[src/rtl/fetch_inst_queue.sv]
// Dual-issue fetch->decode instruction queue. A bundle accepted at an edge is visible on instA/instB right after it.
// Backpressure: fetch_ready only while two entries are free; the decoder holds entries in place via errorA/errorB.
module fetch_inst_queue #(
  parameter int          DEPTH = 8,
  parameter logic [31:0] NOP   = 32'h00000013
) (
  input  logic        clk,
  input  logic        rst,
  input  logic        fetch_validA,
  input  logic        fetch_validB,
  input  logic [31:0] fetch_instA,
  input  logic [31:0] fetch_instB,
  input  logic [31:0] fetch_pcA,
  input  logic [31:0] fetch_pcB,
  output logic        fetch_ready,
  input  logic        flush,
  input  logic        errorA,
  input  logic        errorB,
  output logic [31:0] instA,
  output logic [31:0] instB,
  output logic [31:0] pcA,
  output logic [31:0] pcB,
  output logic        validA,
  output logic        validB,
  output logic [15:0] stall_cnt
);

  localparam int AW = $clog2(DEPTH);
  localparam int CW = AW + 1;

  typedef struct packed {
    logic [31:0] inst;
    logic [31:0] pc;
  } entry_t;

  entry_t        mem [DEPTH];
  logic [AW-1:0] head;
  logic [AW-1:0] tail;
  logic [CW-1:0] count;
  logic [AW-1:0] head_nxt1;
  logic [AW-1:0] tail_nxt1;
  logic          eff_errA;
  logic          eff_errB;
  logic [1:0]    n_in;
  logic [1:0]    n_out;

  // Power-of-two depth lets pointer arithmetic wrap for free.
  assign head_nxt1 = head + AW'(1);
  assign tail_nxt1 = tail + AW'(1);

  assign validA      = (count != '0);
  assign validB      = (count >= CW'(2));
  assign fetch_ready = (count <= CW'(DEPTH - 2));

  assign instA = validA ? mem[head].inst      : NOP;
  assign pcA   = validA ? mem[head].pc        : 32'd0;
  assign instB = validB ? mem[head_nxt1].inst : NOP;
  assign pcB   = validB ? mem[head_nxt1].pc   : 32'd0;

  assign eff_errA = errorA & validA;
  assign eff_errB = errorB & validB;

  always_comb begin
    n_in = 2'd0;
    if (fetch_ready && fetch_validA)
      n_in = fetch_validB ? 2'd2 : 2'd1;
  end

  // An error on A blocks B too, so retirement stays strictly in order.
  always_comb begin
    n_out = 2'd0;
    if (validA && !eff_errA)
      n_out = (validB && !eff_errB) ? 2'd2 : 2'd1;
  end

  always_ff @(posedge clk or posedge rst) begin
    if (rst) begin
      head      <= '0;
      tail      <= '0;
      count     <= '0;
      stall_cnt <= 16'd0;
    end else begin
      if (eff_errA && stall_cnt != 16'hFFFF)
        stall_cnt <= stall_cnt + 16'd1;
      if (flush) begin
        head  <= '0;
        tail  <= '0;
        count <= '0;
      end else begin
        head  <= head + AW'(n_out);
        tail  <= tail + AW'(n_in);
        count <= count + CW'(n_in) - CW'(n_out);
      end
    end
  end

  // Storage carries no reset; occupancy masks stale contents.
  always_ff @(posedge clk) begin
    if (!flush && n_in != 2'd0)
      mem[tail] <= '{inst: fetch_instA, pc: fetch_pcA};
    if (!flush && n_in == 2'd2)
      mem[tail_nxt1] <= '{inst: fetch_instB, pc: fetch_pcB};
  end

endmodule

[config.mk]
export PLATFORM = ihp-sg13g2
export DESIGN_NAME = fetch_inst_queue
export DESIGN_NICKNAME = d
export VERILOG_FILES = /design/src/rtl/fetch_inst_queue.sv
export SDC_FILE = /design/constraint.sdc
export NUM_CORES = 1
export LEC_CHECK = 0
export BUFFER_PORTS_ARGS = -buffer_cell sg13g2_buf_2
export CORE_MARGIN = 25
export CORE_UTILIZATION = 30
export DETAILED_ROUTE_END_ITERATION = 10
export PLACE_DENSITY = 0.44
export RECOVER_POWER = 100
export SLEW_MARGIN = 20
export SYNTH_ARGS = -nofsm -noshare
export SYNTH_HDL_FRONTEND = slang
export SYNTH_SLANG_ARGS = --single-unit
[constraint.sdc]
create_clock -name clk -period 4.07 [get_ports clk]
set_input_delay 1.221 -clock clk [delete_from_list [all_inputs] [get_ports clk]]
set_output_delay 1.221 -clock clk [all_outputs]
set_load 0.02 [all_outputs]
[ihp-sg13g2_excerpts/config.mk]
# From ihp-sg13g2/config.mk (excerpt)
# A value set with ?= is a default, which the design's own settings replace.
export DONT_USE_CELLS += \
sg13g2_lgcp_1 \
sg13g2_sighold \
sg13g2_slgcp_1 \
sg13g2_dfrbp_2
export IO_PLACER_V ?= Metal2
export IO_PLACER_H ?= Metal3
export CORE_MARGIN ?= 17.5
export PLACE_DENSITY ?= 0.65
export MIN_ROUTING_LAYER    ?= Metal2
export MAX_ROUTING_LAYER    ?= Metal5
[ihp-sg13g2_excerpts/tech.lef]
# From ihp-sg13g2/lef/sg13g2_tech.lef (excerpt)
LAYER Metal1
  TYPE ROUTING ;
  DIRECTION HORIZONTAL ;
  PITCH 0.42 ;
  WIDTH 0.16 ;
END Metal1
LAYER Metal2
  TYPE ROUTING ;
  DIRECTION VERTICAL ;
  PITCH 0.48 ;
  WIDTH 0.20 ;
END Metal2
LAYER Metal3
  TYPE ROUTING ;
  DIRECTION HORIZONTAL ;
  PITCH 0.42 ;
  WIDTH 0.20 ;
END Metal3
LAYER Metal4
  TYPE ROUTING ;
  DIRECTION VERTICAL ;
  PITCH 0.48 ;
  WIDTH 0.20 ;
END Metal4
LAYER Metal5
  TYPE ROUTING ;
  DIRECTION HORIZONTAL ;
  PITCH 0.42 ;
  WIDTH 0.20 ;
END Metal5
# From ihp-sg13g2/lef/sg13g2_stdcell.lef (excerpt)
SITE CoreSite
  CLASS CORE ;
  SIZE 0.48 BY 3.78 ;
END CoreSite
[ihp-sg13g2_excerpts/setRC.tcl]
# From ihp-sg13g2/setRC.tcl (excerpt)
# Resistance in kohm and capacitance in pF, per um of wire. Final timing uses extracted values instead.
set_layer_rc -layer Metal2 -resistance 2.53519E-03 -capacitance 1.69121E-04
set_layer_rc -layer Metal3 -resistance 1.54329E-03 -capacitance 1.82832E-04
set_layer_rc -layer Metal4 -resistance 6.31424E-04 -capacitance 1.66454E-04
set_layer_rc -layer Metal5 -resistance 6.84051E-04 -capacitance 8.57431E-05
set_wire_rc -signal -resistance 2.07259E-03 -capacitance 1.73072E-04
set_wire_rc -clock -resistance 2.48603E-03 -capacitance 1.44812E-04
[ihp-sg13g2_excerpts/cells.lib]
/* Parts of the Liberty data used for synthesis and timing (excerpt, values as in the source). It
   holds, for a selection of cell families, the type with the most instances after synthesis. It
   also covers part of the worst setup path after layout. Some of that path's arcs have their delay
   table, with only the index points near the path's slews and loads. Of an arc's conditions, only
   those that set its delay on the path are kept. The other tables are samples, cut to their first
   index points. Other cells, attributes and tables are omitted. */
/* ihp-sg13g2/lib/sg13g2_stdcell_typ_1p20V_25C.lib */
library (sg13g2_stdcell_typ_1p20V_25C) {
  delay_model : table_lookup;
  capacitive_load_unit (1,pf);
  leakage_power_unit : "1pW";
  time_unit : "1ns";
  voltage_unit : "1V";
  input_threshold_pct_fall : 50;
  input_threshold_pct_rise : 50;
  nom_temperature : 25;
  nom_voltage : 1.2;
  output_threshold_pct_fall : 50;
  output_threshold_pct_rise : 50;
  slew_lower_threshold_pct_fall : 20;
  slew_lower_threshold_pct_rise : 20;
  slew_upper_threshold_pct_fall : 80;
  slew_upper_threshold_pct_rise : 80;
  operating_conditions (sg13g2_stdcell_typ_1p20V_25C) {
    process : 1;
    temperature : 25;
    voltage : 1.2;
  }
  lu_table_template (TIMING_DELAY_7x7ds1) {
    variable_1 : input_net_transition;
    variable_2 : total_output_net_capacitance;
  }
  power_lut_template (passive_POWER_7x1ds1) {
    variable_1 : input_transition_time;
  }
  cell (sg13g2_a22oi_1) {
    area : 10.8486;
    cell_leakage_power : 138.865;
    pin (Y) {
      direction : "output";
      function : "!((A1*A2)+(B1*B2))";
    }
    pin (A1) {
      direction : "input";
      capacitance : 0.00310361;
      rise_capacitance : 0.00308057;
      fall_capacitance : 0.00312665;
    }
    pin (A2) {
      direction : "input";
      capacitance : 0.00309569;
      rise_capacitance : 0.00314706;
      fall_capacitance : 0.00304433;
    }
    pin (B1) {
      direction : "input";
      capacitance : 0.00303787;
      rise_capacitance : 0.00317505;
      fall_capacitance : 0.0029007;
    }
    pin (B2) {
      direction : "input";
      capacitance : 0.00301539;
      rise_capacitance : 0.00307879;
      fall_capacitance : 0.002952;
    }
  }
  cell (sg13g2_buf_1) {
    area : 7.2576;
    pin (X) {
      direction : "output";
      function : "A";
      timing () {
        related_pin : "A";
        timing_sense : positive_unate;
        timing_type : combinational;
        cell_rise (TIMING_DELAY_7x7ds1) {
          index_1 ("0.0186, 0.0966, 0.174, 0.3294, 0.6408, 1.263");
          index_2 ("0.001, 0.0234, 0.039, 0.0648, 0.108");
          values ( \
            "0.0497009, 0.115315, 0.158891, 0.230819, 0.350969", \
            "0.0829743, 0.149228, 0.192875, 0.26469, 0.385024", \
            "0.103788, 0.170779, 0.214343, 0.286279, 0.406452", \
            "0.132908, 0.202704, 0.246186, 0.317797, 0.437829", \
            "0.172056, 0.249008, 0.292117, 0.363637, 0.483223", \
            "0.224761, 0.315172, 0.358203, 0.429152, 0.5489" \
          );
        }
      }
    }
    pin (A) {
      direction : "input";
      capacitance : 0.00226339;
      rise_capacitance : 0.00229273;
      fall_capacitance : 0.00223405;
    }
  }
  cell (sg13g2_dfrbpq_1) {
    area : 48.9888;
    cell_leakage_power : 510.516;
    pin (Q) {
      direction : "output";
      function : "IQ";
      timing () {
        related_pin : "CLK";
        timing_sense : non_unate;
        timing_type : rising_edge;
        cell_fall (TIMING_DELAY_7x7ds1) {
          index_1 ("0.0186, 0.0966");
          index_2 ("0.0234, 0.039");
          values ( \
            "0.209118, 0.243731", \
            "0.246853, 0.281603" \
          );
        }
      }
    }
    pin (CLK) {
      direction : "input";
      capacitance : 0.00276968;
      rise_capacitance : 0.00296935;
      fall_capacitance : 0.00253673;
      internal_power () {
        rise_power (passive_POWER_7x1ds1) {
          index_1 ("0.0186, 0.0966, 0.174");
          values ( \
            "0.0110468, 0.0106605, 0.0106869" \
          );
        }
      }
    }
    pin (D) {
      direction : "input";
      capacitance : 0.00141962;
      rise_capacitance : 0.00140953;
      fall_capacitance : 0.00142972;
    }
    pin (RESET_B) {
      direction : "input";
      capacitance : 0.00508666;
      rise_capacitance : 0.00509659;
      fall_capacitance : 0.00507838;
    }
    ff (IQ,IQN) {
      clear : "RESET_B'";
      clocked_on : "CLK";
      next_state : "D";
    }
  }
  cell (sg13g2_inv_1) {
    area : 5.4432;
    cell_leakage_power : 63.0032;
    pin (Y) {
      direction : "output";
      function : "!(A)";
      timing () {
        related_pin : "A";
        timing_sense : negative_unate;
        timing_type : combinational;
        cell_rise (TIMING_DELAY_7x7ds1) {
          index_1 ("0.0966, 0.174, 0.3294");
          index_2 ("0.0648, 0.108");
          values ( \
            "0.243951, 0.363448", \
            "0.285953, 0.405855", \
            "0.363301, 0.491278" \
          );
        }
      }
    }
    pin (A) {
      direction : "input";
      capacitance : 0.00286745;
      rise_capacitance : 0.0029192;
      fall_capacitance : 0.00281571;
    }
  }
  cell (sg13g2_mux2_1) {
    area : 18.144;
    pin (X) {
      direction : "output";
      function : "(!S*A0)+(S*A1)";
      timing () {
        related_pin : "S";
        timing_sense : negative_unate;
        timing_type : combinational;
        when : "(A0 * !A1)";
        cell_fall (TIMING_DELAY_7x7ds1) {
          index_1 ("0.0186, 0.0966, 0.174");
          index_2 ("0.001, 0.0234");
          values ( \
            "0.138607, 0.204684", \
            "0.171992, 0.237997", \
            "0.193266, 0.259153" \
          );
        }
      }
    }
    pin (A0) {
      direction : "input";
      capacitance : 0.00278055;
      rise_capacitance : 0.00282301;
      fall_capacitance : 0.00273808;
    }
    pin (A1) {
      direction : "input";
      capacitance : 0.00288461;
      rise_capacitance : 0.0029269;
      fall_capacitance : 0.00284232;
    }
    pin (S) {
      direction : "input";
      capacitance : 0.00505031;
      rise_capacitance : 0.00509659;
      fall_capacitance : 0.00500403;
    }
  }
  cell (sg13g2_mux4_1) {
    area : 38.1024;
    pin (X) {
      direction : "output";
      function : "(A0*(!S0*!S1))+(A1*(S0*!S1))+(A2*(!S0*S1))+(A3*(S0*S1))";
      timing () {
        related_pin : "A3";
        timing_sense : positive_unate;
        timing_type : combinational;
        cell_fall (TIMING_DELAY_7x7ds1) {
          index_1 ("0.0186, 0.0966");
          index_2 ("0.001, 0.0234");
          values ( \
            "0.171646, 0.252591", \
            "0.202228, 0.283032" \
          );
        }
      }
    }
    pin (A0) {
      direction : "input";
      capacitance : 0.0027824;
      rise_capacitance : 0.00282588;
      fall_capacitance : 0.00273892;
    }
    pin (A1) {
      direction : "input";
      capacitance : 0.00275974;
      rise_capacitance : 0.00280055;
      fall_capacitance : 0.00271894;
    }
    pin (A2) {
      direction : "input";
      capacitance : 0.00278105;
      rise_capacitance : 0.0028228;
      fall_capacitance : 0.0027393;
    }
    pin (A3) {
      direction : "input";
      capacitance : 0.00284281;
      rise_capacitance : 0.00288339;
      fall_capacitance : 0.00280222;
    }
    pin (S0) {
      direction : "input";
      capacitance : 0.00824878;
      rise_capacitance : 0.00983066;
      fall_capacitance : 0.0066669;
    }
    pin (S1) {
      direction : "input";
      capacitance : 0.00501805;
      rise_capacitance : 0.0050733;
      fall_capacitance : 0.0049628;
    }
  }
  cell (sg13g2_nor2_1) {
    area : 7.2576;
    pin (Y) {
      direction : "output";
      function : "!(A+B)";
      timing () {
        related_pin : "B";
        timing_sense : negative_unate;
        timing_type : combinational;
        cell_rise (TIMING_DELAY_7x7ds1) {
          index_1 ("0.0186, 0.0966, 0.174");
          index_2 ("0.001, 0.0234, 0.039");
          values ( \
            "0.0354437, 0.167884, 0.257977", \
            "0.0583183, 0.203188, 0.293381", \
            "0.0706742, 0.236449, 0.327929" \
          );
        }
      }
    }
    pin (A) {
      direction : "input";
      capacitance : 0.00304068;
      rise_capacitance : 0.00301218;
      fall_capacitance : 0.00306918;
    }
    pin (B) {
      direction : "input";
      capacitance : 0.00291906;
      rise_capacitance : 0.00299277;
      fall_capacitance : 0.00284534;
    }
  }
  cell (sg13g2_o21ai_1) {
    area : 9.072;
    cell_leakage_power : 126.64;
    pin (Y) {
      direction : "output";
      function : "!((A1+A2)*B1)";
    }
    pin (A1) {
      direction : "input";
      capacitance : 0.00337155;
      rise_capacitance : 0.00346418;
      fall_capacitance : 0.00327892;
    }
    pin (A2) {
      direction : "input";
      capacitance : 0.0033406;
      rise_capacitance : 0.00352754;
      fall_capacitance : 0.00315366;
    }
    pin (B1) {
      direction : "input";
      capacitance : 0.00320963;
      rise_capacitance : 0.00329962;
      fall_capacitance : 0.00311964;
    }
  }
}
**Word-level counts from Yosys, hierarchy flattened**

Memory sizes are Yosys's and may differ from the RTL's.
Cells that the tools add are included.

- RAM bits: 512
- Latch bits: 0
- Register bits: 26
- Input bits: 135
- Logic and storage cells: 44
- Output and inout port bits: 147
- Bits in read-only memories: 0
- Memories: 1

Memories:

| name | depth | width | rd ports | clocked after Yosys merged registers in | write ports | RTL line | source |
|---|---|---|---|---|---|---|---|
| mem | 8 | 64 | 2 | 0 | 2 | 36 | `entry_t mem [DEPTH];` |

- Add/subtract/negate cells: 7
- Equality and inequality tests: 2
- Div/mod/pow operators: 0
- Muxes and demuxes: 15
- Shifts and indexed selects: 0
- Bitwise logic cells: 2
- $lt $le $gt $ge: 2
- Multipliers: 0
- Reductions and logical operators: 11

Operator list:

| operator | number |
|---|---|
| two-way mux 32 bit | 4 |
| adder 16 x 1 -> 16 bit, second input constant | 1 |
| inequality test 16 bit, second input constant | 1 |
| two-way mux 2 bit | 4 |
| adder 3 x 1 -> 3 bit, second input constant | 2 |
| adder 3 x 2 -> 3 bit | 2 |
| logical AND 1 bit | 6 |
| two-way mux 3 bit | 2 |
| adder 4 x 2 -> 4 bit | 1 |
| greater-or-equal comparator 4 x 2 -> 1 bit, second input constant | 1 |
| <= comparator 4 x 3 -> 1 bit, second input constant | 1 |
| two-way mux 1 bit | 4 |
| two-way mux 4 bit | 1 |
| nonzero test 4 bit | 1 |
| subtractor 4 x 2 -> 4 bit | 1 |
| logical NOT 1 bit | 3 |
| bitwise AND 1 bit | 2 |
| == test 2 bit, second input constant | 1 |
| nonzero test 2 bit | 1 |

**Logic depth before layout (Yosys ltp)**

- Depth in word-level cells: 8
- Depth in mapped cells: 10
- Gate-level depth less buffers: 6

**Worst setup path after synthesis**

OpenSTA, ideal clock, no wires.

- Kind: register to output
- Start: register head[1]
- End: output instA[11]
- Stages on the path, launching flop included: 7
- Required time: 2.849 ns
- Path slack: 1.726 ns
- Arrival time: 1.123 ns
- Buffers on the path: 3
- Cells stage by stage: dfrbpq_1 > buf_4 > buf_2 > buf_1 > mux2_1 > mux4_1 > nor2_1

- Word-level cells in the longest chain between the ends: 2

RTL lines:

| what | RTL line | source |
|---|---|---|
| start, declared | 37 | `logic [AW-1:0] head;` |
| start signal, assigned | 90 | `head <= head + AW'(n_out);` |
| memory (8 x 64 bit) | -- |  |
| two-way mux 32 bit | 55 | `assign instA = validA ? mem[head].inst : NOP;` |
| end, declared | 19 | `output logic [31:0] instA,` |

Every way passes these cells.

**Worst setup path after layout**

- Start: register head[1]
- End: output pcA[15]

- Word-level cells in the longest chain between the ends: 2

RTL lines:

| what | RTL line | source |
|---|---|---|
| memory (8 x 64 bit) | -- |  |
| two-way mux 32 bit | 56 | `assign pcA = validA ? mem[head].pc : 32'd0;` |
| end, declared | 21 | `output logic [31:0] pcA,` |

Every way passes these cells.

**The excerpt's cells in the synthesized netlist**

Instances and area:

| library cell | number | area of all instances (sq um) |
|---|---|---|
| dfrbpq_1 | 538 | 26,356.0 |
| inv_1 | 520 | 2,830.5 |
| o21ai_1 | 517 | 4,690.2 |
| a22oi_1 | 513 | 5,565.3 |
| mux2_1 | 338 | 6,132.7 |
| mux4_1 | 144 | 5,486.7 |
| nor2_1 | 139 | 1,008.8 |
| buf_1 | 55 | 399.2 |
| other types (30) | 541 | 9,788.7 |
| total | 3,305 | 62,258.1 |

**Slew, load and delay along the final worst setup path**

With extracted wires. A load is pins plus wire; the timer also models wire resistance, so a delay can differ from the table's value at that load.

- Kind: register to output
- Clock arrival at the launching flip-flop: 0.3518 ns

Arc by arc:

| library cell | pins | edges | input wire delay (ns) | slew at the input (ns) | output load (pF) | cell delay (ns) |
|---|---|---|---|---|---|---|
| dfrbpq_1 | CLK -> Q | rise -> fall | 0.0000 | 0.0261 | 0.0359 | 0.2402 |
| inv_1 | A -> Y | fall -> rise | 0.0002 | 0.1151 | 0.0880 | 0.3167 |
| buf_1 | A -> X | rise -> rise | 0.0020 | 0.3589 | 0.0719 | 0.3403 |
| buf_1 | A -> X | rise -> rise | 0.0028 | 0.2970 | 0.0657 | 0.3120 |
| buf_1 | A -> X | rise -> rise | 0.0027 | 0.2718 | 0.0388 | 0.2334 |
| mux2_1 | S -> X | rise -> fall | 0.0010 | 0.1642 | 0.0185 | 0.2417 |
| mux4_1 | A3 -> X | fall -> fall | 0.0004 | 0.0812 | 0.0075 | 0.2198 |
| nor2_1 | B -> Y | fall -> rise | 0.0001 | 0.0574 | 0.0032 | 0.0604 |
| buf_1 | A -> X | rise -> rise | 0.0000 | 0.0656 | 0.0236 | 0.1361 |

- Arrival time: 2.4621 ns
- Required time: 2.8490 ns
- Path slack: 0.3869 ns

==> metrics.txt <==
chip height=506 um; Static Leakage=~9000 nW; antenna viol nets, final=0; mean area per synthesized cell=~19 um^2; post-cts resize count=0; Pre-antenna DRT Iters=5; PwrDens=318 nW/um^2; Max VDD drop=0.00503 V; dpl cells=4072; CP endpoint kind=output port; worst-skew pair later-pin latency=0.36 ns; core area=between 200000 and 250000 um^2; Slew HR=63.5%; Worst Slack Setup Final=0.387 ns; Setup Total Neg Slack=0 ns; Std-Cell Rows=120; pin count of the biggest net entering global routing=17; hpwl dp=between 100000 and 150000 um; TritonCTS clock tree=done; Worst-path clk slew=0.03 ns; Max Freq=272 MHz; die width=between 500 and 600 um; final worst-path cycle share=between 90% and 100%; Synth Cell Area=62300 um^2; via density per instance=6.29; Worst EP arrival=2.46 ns; Place WS=0.721 ns; first-pass GRT wire length=240000 um; CTS Root Cell=buf_16; DRC viols=0; outcome=complete, but fails checks; cell accounting for the most synthesized area=dfrbpq_1; Tmin final=3.68 ns; Routed wire per std cell=between 40 and 50 um; vias in the first global route=27600; initial antenna violation count=0; routed wire length=171000 um; worst hold path class=register to register; TritonCTS Sinks=538; H-tree depth=4; Unique masters post-synth=38; Synth warnings=1; Setup crit start kind=register; Seq/Total Area, Yosys=42.3%; starting density of the core=30.2%; WS Path Type=register to output port; hold_buf cts=0; IO Port Bufs=281; Worst Path Max Fanout=8; grt ovf=0; Final Skew=roughly 0.0068 ns; Num CTS Buffers=85; post-CTS setup buffer count=0; fraction of layout cells with a size suffix above 1=6.00%; RSZ-0062 raised after global routing=no; max-slew violation count=0; Final Hold Viols=0; post-layout util=between 30 and 40%; maxcap violations=0; die area=roughly 260000 um^2; routability cong.=0.506; area grow syn2layout=7.89%; IO Count=282; fin cells=around 4200; top post-synthesis cells by area=dfrbpq_1, mux2_1, a22oi_1; Synth Instances=3305; share of the synthesized area in the top cell type=42.3%; antenna cells=0; post-synthesis register bit count=538; Max Buffers Root-to-Sink=3; routed vias=26200; WP data required=~2.9 ns; tap cells=0; setup violators final=0; max-fanout violation count=1; Total GRT Usage=8.45%; failing checks=fanout limit; nets@finish=between 4000 and 5000; initial drt markers=1354; slew of the pin with the lowest slew margin=~0.9 ns
-- registers in the layout, indices dropped and copies added, names as in the netlist --
register   count
mem          512
stall_cnt     16
count          4
head           3
tail           3
-- cells in the final DEF (no fill, tap or decap), drive strengths merged, types with 17 or more instances in the layout --
cell,Yosys,layout
xnor2,17,17
tiehi,1,512
a22oi,513,513
nand2b,23,23
nand2,29,29
nor2,139,139
buf,422,776
o21ai,517,517
inv,520,520
mux2,338,338
mux4,144,144
dfrbpq,538,538
-- per-stage QoR --
stage | hold WS, ns | area (um^2) | power (W)
after floorplan | 0.278 | 66000 | 0.0145
after global placement | 0.280 | 63200 | 0.0163
after detailed placement | 0.284 | 63200 | 0.0163
after CTS | 0.294 | 67600 | 0.0217
after global routing | 0.310 | 67200 | 0.0224
final | 0.290 | 67200 | 0.0214
-- power breakdown --
group	switching, W	total, W	internal [W]
registers	0.000360	0.00993	0.00957
clock network	0.00180	0.00530	0.00349
logic	0.00337	0.00613	0.00276
total	0.00553	0.0214	0.0158
-- cells in the mapped netlist --
| cell type | count |
|---|---|
| nand3b_1 | 1 |
| nand2b_1 | 22 |
| a22oi_1 | 513 |
| nor2b_2 | 4 |
| buf_8 | 95 |
| dfrbpq_1 | 538 |
| and3_2 | 1 |
| nand2b_2 | 1 |
| and2_1 | 16 |
| a21oi_1 | 16 |
| nor4_1 | 4 |
| a21o_1 | 2 |
| xor2_1 | 4 |
| a221oi_1 | 4 |
| and4_1 | 2 |
| buf_4 | 2 |
| and3_1 | 3 |
| mux2_1 | 338 |
| or2_2 | 8 |
| buf_1 | 55 |
| tiehi | 1 |
| nor2b_1 | 3 |
| nand2_1 | 29 |
| nor2_1 | 139 |
| nand3_1 | 11 |
| inv_1 | 520 |
| or4_1 | 1 |
| nor3_2 | 1 |
| mux4_1 | 144 |
| buf_16 | 89 |
| xnor2_1 | 17 |
| o21ai_1 | 517 |
| nand4_1 | 5 |
| nor3_1 | 7 |
| or2_1 | 4 |
| nor4_2 | 6 |
| or3_1 | 1 |
| buf_2 | 181 |
-- layer usage --
metal | up-vias | routed length [um] | GRT usage, %
Metal1 | 13400 | - | -
Metal2 | 12400 | 88200 | 20.0
Metal3 | 518 | 78800 | 14.2
Metal4 | 12 | 3740 | 0.127
Metal5 | - | 65 | 0
-- final cells by class --
class                      instances  area (um^2)
fill                           13500       139000
tie                              512         3720
clock buffer                      98         4450
timing repair buffer             678         5210
multi-input combinational       1824        24600
inverter                         520         2830
sequential                       538        26400
-- worst paths after layout --
check	startpoint	end	slack (ns)	cells after the start
min in group asynchronous	rst	stall_cnt[15]	1.19	2
worst max register to register	count[1]	mem[1][52]	1.46	8
worst min-delay path	stall_cnt[12]	stall_cnt[12]	0.29	1
worst min register to register	stall_cnt[12]	stall_cnt[12]	0.29	1
worst max-delay path	head[1]	pcA[15]	0.39	8
max in group asynchronous	rst	head[0]	2.36	4
-- cell families (layout without fill, tap and decap cells) --
kind of cell	count (synthesis)	count (layout)	synth area share [%]
flip-flops	538	538	42.3
AO/OA/AOI/OAI	1052	1052	16.8
XOR/XNOR	21	21	0.490
AND/OR/NAND/NOR	269	269	3.71
multiplexers	482	482	18.7
other	1	512	0.0117
buffers and inverters	942	1296	18.0
-- critical path, stage by stage, from the launching register on --
cell,delay (ns)
dfrbpq_1,0.24
inv_1,0.32
buf_1,0.34
buf_1,0.31
buf_1,0.23
mux2_1,0.24
mux4_1,0.22
nor2_1,0.06
buf_1,0.14
Note: power is estimated with default switching activity, not from simulation.
